### config.mk
export PLATFORM = asap7
export DESIGN_NAME = imem_dmem_arbiter_flat
export DESIGN_NICKNAME = d
export VERILOG_FILES = /design/src/rtl/imem_dmem_arbiter_if.sv /design/src/rtl/imem_dmem_arbiter.sv /design/src/flat_wrapper.sv
export SDC_FILE = /design/constraint.sdc
export NUM_CORES = 1
export LEC_CHECK = 0
export CORE_UTILIZATION = 45
export CORNER = WC
export DETAILED_ROUTE_END_ITERATION = 8
export DONT_BUFFER_PORTS = 1
export GPL_ROUTABILITY_DRIVEN = 0
export PLACE_DENSITY = 0.73
export SYNTH_ARGS = -nofsm -noshare
export SYNTH_HDL_FRONTEND = slang
export SYNTH_SLANG_ARGS = --single-unit
### constraint.sdc
# times in ps, capacitances in fF
create_clock -name clk -period 320 [get_ports clk]
set_input_delay 32 -clock clk [delete_from_list [all_inputs] [get_ports clk]]
set_output_delay 32 -clock clk [all_outputs]
set_load 2 [all_outputs]
### src/rtl/imem_dmem_arbiter_if.sv
// Request/ack and memory bus shared between the pipeline, the arbiter and the unified RAM.
// slave is the arbiter's view; master is the environment's view (pipeline ports plus RAM).
interface imem_dmem_arbiter_if #(
  parameter int DATA_WIDTH = 32,
  parameter int ADDR_WIDTH = 32
);
  logic                  if_req;
  logic [ADDR_WIDTH-1:0] if_addr;
  logic                  if_ack;
  logic [DATA_WIDTH-1:0] if_rdata;

  logic                  d_req;
  logic                  d_we;
  logic [ADDR_WIDTH-1:0] d_addr;
  logic [DATA_WIDTH-1:0] d_wdata;
  logic                  d_ack;
  logic [DATA_WIDTH-1:0] d_rdata;

  logic                  mem_en;
  logic                  mem_we;
  logic [ADDR_WIDTH-1:0] mem_addr;
  logic [DATA_WIDTH-1:0] mem_wdata;
  logic [DATA_WIDTH-1:0] mem_rdata;

  modport slave (
    input  if_req, if_addr, d_req, d_we, d_addr, d_wdata, mem_rdata,
    output if_ack, if_rdata, d_ack, d_rdata, mem_en, mem_we, mem_addr, mem_wdata
  );

  modport master (
    output if_req, if_addr, d_req, d_we, d_addr, d_wdata, mem_rdata,
    input  if_ack, if_rdata, d_ack, d_rdata, mem_en, mem_we, mem_addr, mem_wdata
  );
endinterface

### src/rtl/imem_dmem_arbiter.sv
// Arbitrates a single-port synchronous RAM between instruction fetch and data load/store.
// D has priority; after MAX_D_STREAK contended D grants, a waiting fetch is forced through.
module imem_dmem_arbiter #(
  parameter int DATA_WIDTH   = 32,
  parameter int ADDR_WIDTH   = 32,
  parameter int MEM_LATENCY  = 1,
  parameter int MAX_D_STREAK = 4
) (
  input  logic                   clk,
  input  logic                   reset,
  imem_dmem_arbiter_if.slave     bus,
  output logic                   busy,
  output logic                   grant_d,
  output logic [1:0]             state_dbg,
  output logic [3:0]             streak_dbg
);

  // Handshake: a requester raises req with stable address/data and holds it until its
  // one-cycle ack; requests are sampled only in IDLE, and a req seen in IDLE is always new.
  typedef enum logic [1:0] {
    IDLE   = 2'd0,
    ACCESS = 2'd1,
    RESP   = 2'd2
  } state_t;

  state_t                state;
  logic [2:0]            lat_cnt;
  logic [3:0]            streak;
  logic                  win_d;
  logic                  lat_we;
  logic                  mem_en_q;
  logic                  mem_we_q;
  logic [ADDR_WIDTH-1:0] mem_addr_q;
  logic [DATA_WIDTH-1:0] mem_wdata_q;
  logic                  if_ack_q;
  logic                  d_ack_q;
  logic [DATA_WIDTH-1:0] if_rdata_q;
  logic [DATA_WIDTH-1:0] d_rdata_q;

  logic streak_full;
  logic pick_d;
  logic any_req;
  logic access_done;

  always_comb begin
    streak_full = (streak == 4'(MAX_D_STREAK));
    pick_d      = bus.d_req & ~(bus.if_req & streak_full);
    any_req     = bus.if_req | bus.d_req;
    access_done = lat_we | (lat_cnt == 3'(MEM_LATENCY));
  end

  always_ff @(posedge clk or negedge reset) begin
    if (!reset) begin
      state       <= IDLE;
      lat_cnt     <= '0;
      streak      <= '0;
      win_d       <= 1'b0;
      lat_we      <= 1'b0;
      mem_en_q    <= 1'b0;
      mem_we_q    <= 1'b0;
      mem_addr_q  <= '0;
      mem_wdata_q <= '0;
      if_ack_q    <= 1'b0;
      d_ack_q     <= 1'b0;
      if_rdata_q  <= '0;
      d_rdata_q   <= '0;
      busy        <= 1'b0;
      grant_d     <= 1'b0;
    end else begin
      case (state)
        IDLE: begin
          if_ack_q <= 1'b0;
          d_ack_q  <= 1'b0;
          if (any_req) begin
            state    <= ACCESS;
            busy     <= 1'b1;
            lat_cnt  <= '0;
            mem_en_q <= 1'b1;
            if (pick_d) begin
              win_d       <= 1'b1;
              grant_d     <= 1'b1;
              lat_we      <= bus.d_we;
              mem_we_q    <= bus.d_we;
              mem_addr_q  <= bus.d_addr;
              mem_wdata_q <= bus.d_wdata;
              // Only D grants that made a fetch wait count toward the streak.
              if (bus.if_req && !streak_full) streak <= streak + 4'd1;
            end else begin
              win_d       <= 1'b0;
              grant_d     <= 1'b0;
              lat_we      <= 1'b0;
              mem_we_q    <= 1'b0;
              mem_addr_q  <= bus.if_addr;
              mem_wdata_q <= '0;
              streak      <= '0;
            end
          end
        end

        ACCESS: begin
          mem_en_q <= 1'b0;
          mem_we_q <= 1'b0;
          if (access_done) begin
            state <= RESP;
            if (win_d) begin
              d_ack_q <= 1'b1;
              if (!lat_we) d_rdata_q <= bus.mem_rdata;
            end else begin
              if_ack_q   <= 1'b1;
              if_rdata_q <= bus.mem_rdata;
            end
          end else begin
            lat_cnt <= lat_cnt + 3'd1;
          end
        end

        RESP: begin
          state    <= IDLE;
          busy     <= 1'b0;
          grant_d  <= 1'b0;
          if_ack_q <= 1'b0;
          d_ack_q  <= 1'b0;
        end

        default: begin
          state    <= IDLE;
          busy     <= 1'b0;
          grant_d  <= 1'b0;
          mem_en_q <= 1'b0;
          mem_we_q <= 1'b0;
          if_ack_q <= 1'b0;
          d_ack_q  <= 1'b0;
        end
      endcase
    end
  end

  assign bus.mem_en    = mem_en_q;
  assign bus.mem_we    = mem_we_q;
  assign bus.mem_addr  = mem_addr_q;
  assign bus.mem_wdata = mem_wdata_q;
  assign bus.if_ack    = if_ack_q;
  assign bus.if_rdata  = if_rdata_q;
  assign bus.d_ack     = d_ack_q;
  assign bus.d_rdata   = d_rdata_q;
  assign state_dbg     = state;
  assign streak_dbg    = streak;

endmodule

### src/flat_wrapper.sv
// flat-port wrapper written by rule: the top's interface ports become plain ports
module imem_dmem_arbiter_flat 
#(
  parameter int DATA_WIDTH   = 32,
  parameter int ADDR_WIDTH   = 32,
  parameter int MEM_LATENCY  = 1,
  parameter int MAX_D_STREAK = 4
)
  (clk, reset, busy, grant_d, state_dbg, streak_dbg, bus_if_req, bus_if_addr, bus_d_req, bus_d_we, bus_d_addr, bus_d_wdata, bus_mem_rdata, bus_if_ack, bus_if_rdata, bus_d_ack, bus_d_rdata, bus_mem_en, bus_mem_we, bus_mem_addr, bus_mem_wdata);
  imem_dmem_arbiter_if #(.DATA_WIDTH(DATA_WIDTH), .ADDR_WIDTH(ADDR_WIDTH)) bus_i ();
  input  logic clk;
  input  logic reset;
  output logic busy;
  output logic grant_d;
  output logic [1:0] state_dbg;
  output logic [3:0] streak_dbg;
  input wire logic [$bits(bus_i.if_req)-1:0] bus_if_req;
  input wire logic [$bits(bus_i.if_addr)-1:0] bus_if_addr;
  input wire logic [$bits(bus_i.d_req)-1:0] bus_d_req;
  input wire logic [$bits(bus_i.d_we)-1:0] bus_d_we;
  input wire logic [$bits(bus_i.d_addr)-1:0] bus_d_addr;
  input wire logic [$bits(bus_i.d_wdata)-1:0] bus_d_wdata;
  input wire logic [$bits(bus_i.mem_rdata)-1:0] bus_mem_rdata;
  output wire logic [$bits(bus_i.if_ack)-1:0] bus_if_ack;
  output wire logic [$bits(bus_i.if_rdata)-1:0] bus_if_rdata;
  output wire logic [$bits(bus_i.d_ack)-1:0] bus_d_ack;
  output wire logic [$bits(bus_i.d_rdata)-1:0] bus_d_rdata;
  output wire logic [$bits(bus_i.mem_en)-1:0] bus_mem_en;
  output wire logic [$bits(bus_i.mem_we)-1:0] bus_mem_we;
  output wire logic [$bits(bus_i.mem_addr)-1:0] bus_mem_addr;
  output wire logic [$bits(bus_i.mem_wdata)-1:0] bus_mem_wdata;
  assign bus_i.if_req = bus_if_req;
  assign bus_i.if_addr = bus_if_addr;
  assign bus_i.d_req = bus_d_req;
  assign bus_i.d_we = bus_d_we;
  assign bus_i.d_addr = bus_d_addr;
  assign bus_i.d_wdata = bus_d_wdata;
  assign bus_i.mem_rdata = bus_mem_rdata;
  assign bus_if_ack = bus_i.if_ack;
  assign bus_if_rdata = bus_i.if_rdata;
  assign bus_d_ack = bus_i.d_ack;
  assign bus_d_rdata = bus_i.d_rdata;
  assign bus_mem_en = bus_i.mem_en;
  assign bus_mem_we = bus_i.mem_we;
  assign bus_mem_addr = bus_i.mem_addr;
  assign bus_mem_wdata = bus_i.mem_wdata;
  imem_dmem_arbiter #(.DATA_WIDTH(DATA_WIDTH), .ADDR_WIDTH(ADDR_WIDTH), .MEM_LATENCY(MEM_LATENCY), .MAX_D_STREAK(MAX_D_STREAK)) u_core (.clk(clk), .reset(reset), .bus(bus_i), .busy(busy), .grant_d(grant_d), .state_dbg(state_dbg), .streak_dbg(streak_dbg));
endmodule
# Word level (Yosys, flattened, before mapping)
# Index checks and enable logic that the tools add are counted.
[totals]
register_bits = 145
inputBits = 133
out_inout_bits = 140
elab_cells = 75
[classes]
n_addsub = 2
n_eq_ne = 10
muxes = 25
bitwise = 9
n_reduce_logical = 14
[ops]
columns = ["op", "n"]
rows = [
  ["two-way mux 32 bit", 2],
  ["AND reduction 2 bit", 6],
  ["two-way mux 1 bit", 11],
  ["AND reduction 3 bit", 3],
  ["two-way mux 4 bit", 2],
  ["case mux 1 bit (2 select lines)", 4],
  ["two-way mux 3 bit", 2],
  ["!= test 2 x 1 -> 1 bit, second input constant", 3],
  ["!= test 2 bit, second input constant", 3],
  ["case mux 3 bit (2 select lines)", 1],
  ["inverter 1 bit", 5],
  ["adder 4 x 1 -> 4 bit, second input constant", 1],
  ["== test 4 x 3 -> 1 bit, second input constant", 1],
  ["two-way mux 2 bit", 2],
  ["case mux 2 bit (2 select lines)", 1],
  ["AND reduction 4 bit", 1],
  ["adder 3 x 1 -> 3 bit, second input constant", 1],
  ["== test 3 x 1 -> 1 bit, second input constant", 1],
  ["AND 1 bit", 2],
  ["== test 2 x 1 -> 1 bit, second input constant", 1],
  ["== test 2 bit, second input constant", 1],
  ["zero test 2 bit", 1],
  ["bitwise OR 1 bit", 2],
  ["nonzero test 2 bit", 1],
  ["other kinds (2)", 2],
]

# Logic depth before layout (Yosys ltp)
# Gate-level depths: netlist (run 1).
[logic_depth]
ltp_word = 7
depth_mapped = 7
mapped_depth_nobuf = 4

# Worst setup path after synthesis (run 1)
# Ideal clock, no wire load.
[synth_path]
path_type = "flip-flop to flip-flop"
from = "register u_core.streak[0] (netlist: u_core.streak_dbg[0])"
to = "register u_core.mem_addr_q[24] (netlist: u_core.bus.mem_addr[24])"
setup_ps = 39.3
t_arrival_ps = 326.3
t_required_ps = 280.7
path_slack_ps = -45.7
path_stages_with_launch = 7
n_path_buf = 2
period_less_slack_ps = 365.7
path_cell_list = "DFFASRHQNx1 -> NAND2x1 -> OA31x2 -> BUFx6f -> BUFx3 -> AOI21x1 -> AOI22x1"
[synth_between]
elab_chain_cells = 5
[synth_lines]
columns = ["element", "line", "source"]
rows = [
  ["from (decl)", "imem_dmem_arbiter.sv:28", "logic [3:0] streak;"],
  ["from (signal assigned)", "imem_dmem_arbiter.sv:87", "if (bus.if_req && !streak_full) streak <= streak + 4'd1;"],
  ["== test 4 x 3 -> 1 bit", "imem_dmem_arbiter.sv:46", "streak_full = (streak == 4'(MAX_D_STREAK));"],
  ["AND 1 bit", "imem_dmem_arbiter.sv:47", "pick_d = bus.d_req & ~(bus.if_req & streak_full);"],
  ["inverter 1 bit", "imem_dmem_arbiter.sv:47", ""],
  ["AND 1 bit", "imem_dmem_arbiter.sv:47", ""],
  ["two-way mux 32 bit", "imem_dmem_arbiter.sv:79", "if (pick_d) begin"],
  ["to (signal assigned)", "imem_dmem_arbiter.sv:84", "mem_addr_q <= bus.d_addr;"],
  ["to (signal assigned)", "imem_dmem_arbiter.sv:93", "mem_addr_q <= bus.if_addr;"],
  ["to (decl)", "imem_dmem_arbiter.sv:33", "logic [ADDR_WIDTH-1:0] mem_addr_q;"],
]
# No other way between the ends.
# A chain may end at the register's enable or synchronous reset.

# Worst setup path in the final report (run 1)
[layout_path]
from = "register u_core.streak[0] (netlist: u_core.streak_dbg[0])"
to = "register u_core.mem_addr_q[25] (netlist: u_core.bus.mem_addr[25])"
# The elaborated chain is that of the path after synthesis.

==> results of run 1 <==
-- worst paths after layout --
path,endpoint,slack [ps],cells after the start
hold / removal,u_core.streak_dbg[1],-64,2
max in group asynchronous,u_core.bus.d_rdata[4],151,6
hold reg to reg,u_core.bus.if_rdata[13],80,1
setup / recovery,u_core.bus.mem_addr[25],-52,7
setup reg to reg,u_core.bus.mem_addr[25],-52,7
min in group asynchronous,u_core.bus.mem_wdata[27],8,5
-- state kept, by name, summed over array words and instances, names as in the netlist, 2 cells and up --
name	flops
u_core.bus.d_rdata	32
u_core.bus.mem_wdata	32
u_core.streak_dbg	4
u_core.state_dbg	2
u_core.lat_cnt	3
u_core.bus.mem_addr	32
u_core.bus.if_rdata	32
-- area by class of cell --
| type | instances | area, um^2 | area share, % |
|---|---|---|---|
| flip-flops and latches | 145 | 54.97 | 34.94 |
| clock inverters | 9 | 1.050 | 0.6672 |
| multi-input cells | 310 | 34.54 | 21.95 |
| clock buffers | 22 | 4.257 | 2.706 |
| inverters | 148 | 6.707 | 4.263 |
| tie cells | 145 | 6.342 | 4.031 |
| well taps | 112 | 3.266 | 2.076 |
| repair buffers | 544 | 46.20 | 29.37 |
-- logic make-up (layout without fill, tap and decap cells) --
logic type	count (synthesis)	count (layout)	share of synthesized area, %
other	1	145	0.04182
AO/OA/AOI/OAI	187	187	22.08
flip-flops	145	145	52.55
AND/OR/NAND/NOR	122	122	10.47
XOR/XNOR	1	1	0.1533
buffers and inverters	232	723	14.71
-- per-stage QoR --
step	instances	cell area, um^2	utilization (%)	TNS [ps]
floorplan	832	112.2	-	-3682
global placement	926	112.0	48.83	-4122
detailed placement	926	112.0	48.83	-4424
CTS	1189	138.9	60.52	-5061
global route	1435	157.3	68.58	-7074
finish	1435	157.3	68.58	-5801
-- worst reg2reg max path, stage delays in order, from the launching register on --
cell,delay (ps)
DFFASRHQNx1,96
BUFx3,38
NAND2x1,21
OA31x2,61
BUFx6f,37
BUFx12f,30
AOI21x1,26
AOI22x1,24
-- power by group --
part | leakage (uW) | internal (uW) | switching [uW] | total [uW]
sequential | 0.336 | 686 | 118 | 804
combinational | 1.15 | 511 | 634 | 1150
clock | 0.101 | 228 | 174 | 402
total | 1.59 | 1420 | 926 | 2350
-- cells in the mapped netlist (5+ instances only) --
cell / instances / area share, %
AND3x1: 36 / 3.0
BUFx2: 44 / 3.1
NOR2x1: 5 / 0.42
BUFx3: 10 / 0.84
OAI22x1: 32 / 4.5
BUFx4f: 8 / 0.89
AOI22x1: 32 / 4.5
AO21x1: 10 / 0.84
AOI21x1: 32 / 3.6
DFFASRHQNx1: 145 / 53
AO32x1: 35 / 3.9
BUFx6f: 17 / 2.4
OA21x2: 8 / 0.78
NAND2x1: 68 / 5.7
AO21x2: 30 / 2.9
BUFx12f: 5 / 1.3
INVx1: 144 / 6.0
-- metal layers --
layer  vias to the layer above  track usage (%)
M1                        3316                -
M2                        5025            22.39
M3                         985            22.89
M4                         240            3.529
M5                           2            4.234
M6                           0                0
M7                           -                0
-- timing repair --
action / 4_1_cts / 5_1_grt
hold buffers: 199 / 240
setup endpoints to repair: 146 / 148
setup buffers: 17 / 7
cloned: 16 / 0
pin swaps: 47 / 18
endpoints found under the hold margin: 283 / 98
==> results.yml, run 1 <==
sta:
  rsz0062_at_grt: "true"
  holdWs_ps: -64.50
  hold_viol_final: 37
  finalCritPeriodShare_pct: 116.2
  fin_skew_ps: 8.649
  finalSetupViolCount: 146
  worstMarginPinSlew_ps: 194.5
  fin_ws_ps: -51.77
  drv_slew: 0
  relSlewSlack_pct: 39.23
  finalCriticalPeriod_ps: 371.8
  fmax_ghz: 2.690
place:
  preCtsSetupSlack_ps: -44.41
  portBuffers: 0
  hpwl_mm: 1.696
route:
  dr_total_vias: 9568
  wire_per_inst_um: 2.287
  drt-initial-drc-count: 186
  wl_m3_mm: 1.717
  routed_wl_mm: 3.282
  viasPerCell: 6.668
  routed-wl-m4_um: 411
  drt_drc_violations_left: 0
  firstDrtPassIters: 4
  wl_m2_um: 900
  ant_nets: 0
critical_path:
  crit_start: "u_core.streak_dbg[0]"
  setup.worst_path.end_class: "flop"
  cpPeakStageDelay_ps: 96
  crit_slowest_cell: "DFFASRHQNx1"
  required_ps: 406
  worst-path-max-fanout: 12
  path_cells: "BUFx3 -> NAND2x1 -> OA31x2 -> BUFx6f -> BUFx12f -> AOI21x1 -> AOI22x1"
  cp-start-kind: "flop"
  path_buf_inv: 3
  arrival_ps: 457
  critical_path_class: "reg2reg"
  r2r_start: "u_core.streak_dbg[0]"
  path_delay_family: "buffers and inverters"
run:
  cap_violations: 0
clock_network:
  htreeDepth: 4
  cts_tree: "done"
  clock-sinks: 145
  clk_pin_slew_worst_paths_ps: 26
  cts_inserted_buffers: 17
  clk_path_buf_depth: 2
  clock_tree.root_cell: "BUFx4"
  clk_latency_ps: 124
floorplan:
  dieArea_um2: 297.4
  row_count: 56
  num_io_pins: 273
  die_h_um: 17.25
  die_w_um: 17.25
  start_util_pct: 45.59
  core_um2: 229.4
power:
  peakVddDrop_uv: 5727
  p_leak_uw: 1.591
  power.total_uw: 2352
  pwr_density_cell_mw_per_mm2: 14950
synth:
  synth_cells: 688
  synth_warnings: 1
  yosysSeqAreaShare_pct: 52.55
  synthDistinctLibCells: 35
  synth-main-ff-cell: "DFFASRHQNx1"
  syn_area_per_cell_um2: 0.1520
  ys_seq_elements: 145
  synthArstFlopShare_pct: 100.0
  syn_area_um2: 104.6
global_route:
  grt.overflow.total: 0
  grt_max_degree: 82
  grtUsageTotal_pct: 10.85
  grt_pass1_vias: 8022
  grt_pass1_wl_mm: 4.149
cells_and_area:
  layout_commonest_cell: "BUFx2"
  nFillCells: 876
  nets: 1444
  final_cell_mix: "BUFx2, DFFASRHQNx1, TIEHIx1"
  area_growth_pct: 50.42
  drive_gt1_share_pct: 48.15
  antenna_cells: 0
worst_hold_path:
  hp-class: "in2reg"
  min-delay-start: "bus_d_req"
run_status:
  status: "finished, violations left"
  violations: "negative hold slack, negative setup slack"
(Power assumes the default switching activity.)
==> inputs of run 2 (changes only) <==
Settings changed: SKIP_LAST_GASP set to 1, SLEW_MARGIN set to 0.
==> run 2 against run 1 <==
Against the previous run:
- the run still ends with negative hold slack, negative setup slack unresolved
- critical path depth unchanged
- count of clock-buffer cells in the layout unchanged
- largest power group unchanged
- combinational power about the same
- sequential power about the same
- critical endpoint is now u_core.bus.mem_addr[29]
- routed wire length increased by 0.91%
- maximum frequency decreased by 0.22%
- register-to-register slack about the same
- non-clock buffer count increased by 1
==> results.yml, run 2 (synthesized netlist as in run 1, its figures left out) <==
run_status:
  status: "finished, violations left"
  violations: "negative hold slack, negative setup slack"
place:
  placed_cell_area_um2: 112.0
  hpwl_mm: 1.696
  dp_cells: 926
  portBuffers: 0
critical_path:
  path_buf_inv: 3
  cpPeakStageDelay_ps: 96
  arrival_ps: 457
  setup.worst_path.end_class: "flop"
  path_delay_family: "buffers and inverters"
  cp-start-kind: "flop"
  critical_path_class: "reg2reg"
  crit_slowest_cell: "DFFASRHQNx1"
  worst-path-max-fanout: 12
  path_cells: "BUFx3 -> NAND2x1 -> OA31x2 -> BUFx6f -> BUFx12f -> AOI21x1 -> AOI22x1"
  required_ps: 404
power:
  peakVddDrop_uv: 5732
  p_leak_uw: 1.592
  power.total_uw: 2355
  pwr_density_cell_mw_per_mm2: 14960
cells_and_area:
  nFillCells: 886
  drive_gt1_share_pct: 48.19
  fin_area_um2: 157.4
  area_growth_pct: 50.49
  instances_no_fill: 1436
  antenna_cells: 0
  final_cell_mix: "BUFx2, DFFASRHQNx1, TIEHIx1"
  nets: 1445
  post-route-util_pct: 68.61
  layout_commonest_cell: "BUFx2"
sta:
  finalCritPeriodShare_pct: 116.4
  finalSetupViolCount: 146
  holdWs_ps: -65.70
  hold_viol_final: 43
  finalCriticalPeriod_ps: 372.6
  fin_skew_ps: 9.279
  fin_ws_ps: -52.58
  drv_slew: 0
  worstMarginPinSlew_ps: 195.6
  relSlewSlack_pct: 38.87
  fmax_ghz: 2.684
  rsz0062_at_grt: "true"
floorplan:
  dieArea_um2: 297.4
  num_io_pins: 273
  start_util_pct: 45.59
  die_w_um: 17.25
  core_um2: 229.4
  die_h_um: 17.25
  row_count: 56
global_route:
  grt_max_degree: 82
  grtUsageTotal_pct: 10.85
  grt_pass1_wl_mm: 4.147
  grt.overflow.total: 0
  grt_pass1_vias: 8011
route:
  drt-initial-drc-count: 187
  ant_nets: 0
  wl_m2_um: 917
  viasPerCell: 6.764
  wire_per_inst_um: 2.306
  firstDrtPassIters: 4
  routed-wl-m4_um: 406
  dr_total_vias: 9713
  wl_m3_mm: 1.734
  routed_wl_mm: 3.312
  drt_drc_violations_left: 0
clock_network:
  cts_tree: "done"
  clk_latency_ps: 124
  clk_pin_slew_worst_paths_ps: 26
  htreeDepth: 4
  cts_inserted_buffers: 17
  clock_tree.root_cell: "BUFx4"
  clk_path_buf_depth: 2
  clock-sinks: 145
worst_hold_path:
  hp-class: "in2reg"
run:
  cap_violations: 0
-- run 2: cell types whose count changed in the layout (fill, tap and decap cells not counted) --
cell,change
BUFx2,+1
-- run 2: worst reg2reg max path: stages, from the launching register on --
cell and delay, ps:
DFFASRHQNx1 96, BUFx3 39, NAND2x1 21, OA31x2 60, BUFx6f 38, BUFx12f 30
AOI21x1 21, AOI22x1 26
-- run 2: timing repair --
item	in CTS	in global routing
setup buffers	17	8
hold buffers	199	240
hold endpoints to repair	283	98
cloned	16	0
endpoints found under the setup margin	146	148
pin swaps	42	18
-- run 2: cell type report --
class                      instances  area, um^2  share of cell area [%]
clock buffer                      22       4.257                   2.705
clock inverter                     9       1.050                  0.6669
inverter                         148       6.707                   4.261
multi-input combinational        310       34.54                   21.94
sequential                       145       54.97                   34.92
tap                              112       3.266                   2.075
tie                              145       6.342                   4.029
timing repair buffer             545       46.28                   29.40
-- run 2: layer usage --
metal	up-vias	part of all wire [%]	GRT usage, %
M1	3318	-	-
M2	5129	28	22.39
M3	1007	52	22.90
M4	259	12	3.556
M5	0	7.7	4.194
M6	0	0	0
M7	-	0	0
-- run 2: power by group --
group | leakage, uW | switching, uW | internal (uW) | total, uW
clock network | 0.101 | 174 | 228 | 402
logic | 1.15 | 637 | 512 | 1150
registers | 0.336 | 117 | 686 | 803
-- run 2: final timing paths --
| kind | from | to | slack (ps) | depth (start not counted) |
|---|---|---|---|---|
| max | u_core.streak_dbg[0] | u_core.bus.mem_addr[29] | -53 | 7 |
| min | bus_d_req | u_core.streak_dbg[1] | -66 | 2 |
| max reg2reg | u_core.streak_dbg[0] | u_core.bus.mem_addr[29] | -53 | 7 |
| min reg2reg | u_core.bus.if_rdata[13] | u_core.bus.if_rdata[13] | 81 | 1 |
| max in group asynchronous | reset | u_core.bus.d_rdata[4] | 147 | 6 |
| min in group asynchronous | reset | u_core.bus.mem_wdata[27] | 9 | 5 |
-- run 2: metrics by stage --
step	setup TNS (ps)	worst slack, ps
after CTS	-5093	-45.17
after global routing	-7078	-64.52
after floorplan	-3682	-38.46
after detailed placement	-4424	-44.41
after global placement	-4122	-41.85
final	-5859	-52.58
==> inputs of run 3 (changes only) <==
Settings changed: CORE_ASPECT_RATIO set to 1.4, TNS_END_PERCENT set to 5.
==> run 3 against run 2 <==
Against the previous run:
- the flow still finishes with violations (negative hold slack, negative setup slack)
- design area is 4.2% lower
- combinational power down 12%
- utilization decreased by 2.8 points
- largest power group unchanged
- highest routed layer unchanged
==> results.yml, run 3 (synthesized netlist as in run 1, its figures left out) <==
run_status:
  status: "finished, violations left"
  violations: "negative hold slack, negative setup slack"
power:
  seq_power_share_pct: 36.4
  p_sw_uw: 882.5
  peakVddDrop_uv: 4518
  clkPwrFrac_pct: 17.6
  switching_share_pct: 40.17
  p_int_uw: 1313
  pwr_density_cell_mw_per_mm2: 14570
  p_leak_uw: 1.434
  p_comb_share_pct: 46.0
floorplan:
  die_w_um: 14.89
  dieArea_um2: 298.3
  core_um2: 229.0
  die_h_um: 20.04
  num_io_pins: 273
  row_count: 66
  start_util_pct: 45.67
cells_and_area:
  post-route-util_pct: 65.82
  instances_no_fill: 1418
  drive_gt1_share_pct: 46.27
  final_cell_mix: "BUFx2, DFFASRHQNx1, TIEHIx1"
  area_growth_pct: 44.12
  multi_input_area_um2: 34.20
  nFillCells: 899
  seqCellArea_um2: 54.97
  layout_commonest_cell: "BUFx2"
  nets: 1406
  antenna_cells: 0
sta:
  relSlewSlack_pct: 44.40
  hold_viol_final: 26
  finalSetupViolCount: 146
  drv_slew: 0
  fmax_ghz: 2.663
  rsz0062_at_grt: "true"
  finalCritPeriodShare_pct: 117.3
  fin_ws_ps: -55.46
  finalCriticalPeriod_ps: 375.5
  fin_skew_ps: 7.690
  worstMarginPinSlew_ps: 177.9
  holdWs_ps: -55.54
clock_network:
  cts_inserted_buffers: 17
  clk_latency_ps: 124
  clock-sinks: 145
  clk_path_buf_depth: 2
  clock_tree.root_cell: "BUFx4"
  htreeDepth: 4
  cts_tree: "done"
  clk_pin_slew_worst_paths_ps: 24
global_route:
  grt.overflow.total: 0
  grtUsageTotal_pct: 9.962
  grt_pass1_vias: 7697
  grt_pass1_wl_mm: 3.838
  grt_max_degree: 146
route:
  wl_m3_mm: 1.518
  viasPerCell: 6.508
  routed-wl-m4_um: 378
  wire_per_inst_um: 2.041
  routed.top_layer: "M5"
  dr_total_vias: 9228
  firstDrtPassIters: 4
  routed_wl_mm: 2.894
  wl_m2_um: 810
  ant_nets: 0
  drt_drc_violations_left: 0
  drt-initial-drc-count: 296
critical_path:
  arrival_ps: 465
  path_buf_inv: 2
  required_ps: 409
  path_delay_family: "buffers and inverters"
  path_cells: "AND2x4 -> BUFx3 -> BUFx2 -> AO32x1"
  critical_path_class: "reg2reg"
  worst-path-max-fanout: 23
  cpPeakStageDelay_ps: 114
  setup.worst_path.end_class: "flop"
  crit_slowest_cell: "DFFASRHQNx1"
  cp-start-kind: "flop"
place:
  dp_cells: 942
  preCtsSetupSlack_ps: -37.90
  hpwl_mm: 1.673
  portBuffers: 0
worst_hold_path:
  hp-class: "in2reg"
run:
  cap_violations: 0
[run 3: metrics by stage]
| step | cell area, um^2 | power, uW | TNS [ps] |
|---|---|---|---|
| 2_1_floorplan | 111.2 | 1624 | -3844 |
| 3_3_place_gp | 112.0 | 1661 | -3654 |
| 3_5_place_dp | 112.0 | 1673 | -3869 |
| 4_1_cts | 132.6 | 2136 | -4927 |
| 5_1_grt | 150.7 | 2265 | -6808 |
| 6_report | 150.7 | 2197 | -5628 |
[run 3: power by group through the flow]
stage	sequential, uW	clock, uW	combinational [uW]
final	800	387	1010
after global routing	809	403	1050
after CTS	794	392	950
after detailed placement	804	0	869
after global placement	800	0	862
after floorplan	786	0	838
[run 3: repair_timing]
| item | in CTS | in global routing |
|---|---|---|
| setup buffers | 7 | 0 |
| cloned | 1 | 0 |
| setup endpoints to repair | 144 | 147 |
| hold endpoints to repair | 284 | 102 |
| hold buffers | 197 | 237 |
| pin swaps | 1 | 0 |
[run 3: path summary, 6_finish.rpt]
kind	slack [ps]	from	end	cells past startpoint
worst max-delay path	-55	u_core.state_dbg[0]	u_core.bus.mem_wdata[30]	4
worst min-delay path	-56	bus_if_addr[2]	u_core.bus.mem_addr[2]	3
worst max register to register	-55	u_core.state_dbg[0]	u_core.bus.mem_wdata[30]	4
worst min register to register	82	u_core.bus.mem_addr[13]	u_core.bus.mem_addr[13]	1
max in group asynchronous	169	reset	u_core.bus.mem_wdata[16]	7
min in group asynchronous	24	reset	u_core.bus.if_rdata[24]	6
[run 3: worst reg2reg max path, stage delays in order (launching register included)]
cell	delay (ps)
DFFASRHQNx1	114
AND2x4	45
BUFx3	41
BUFx2	76
AO32x1	65
[run 3: cell type report]
type / instances / area share (%)
timing repair buffer: 506 / 26.40
tie: 145 / 4.207
clock buffer: 21 / 2.669
sequential: 145 / 36.46
multi-input combinational: 310 / 22.69
tap: 132 / 2.553
inverter: 148 / 4.381
clock inverter: 11 / 0.6287
[run 3: layer usage]
metal,global-route usage (%),vias to the layer above
M7,0,-
M6,0,0
M5,4.552,0
M4,4.651,202
M3,21.08,903
M2,18.60,4882
M1,-,3241
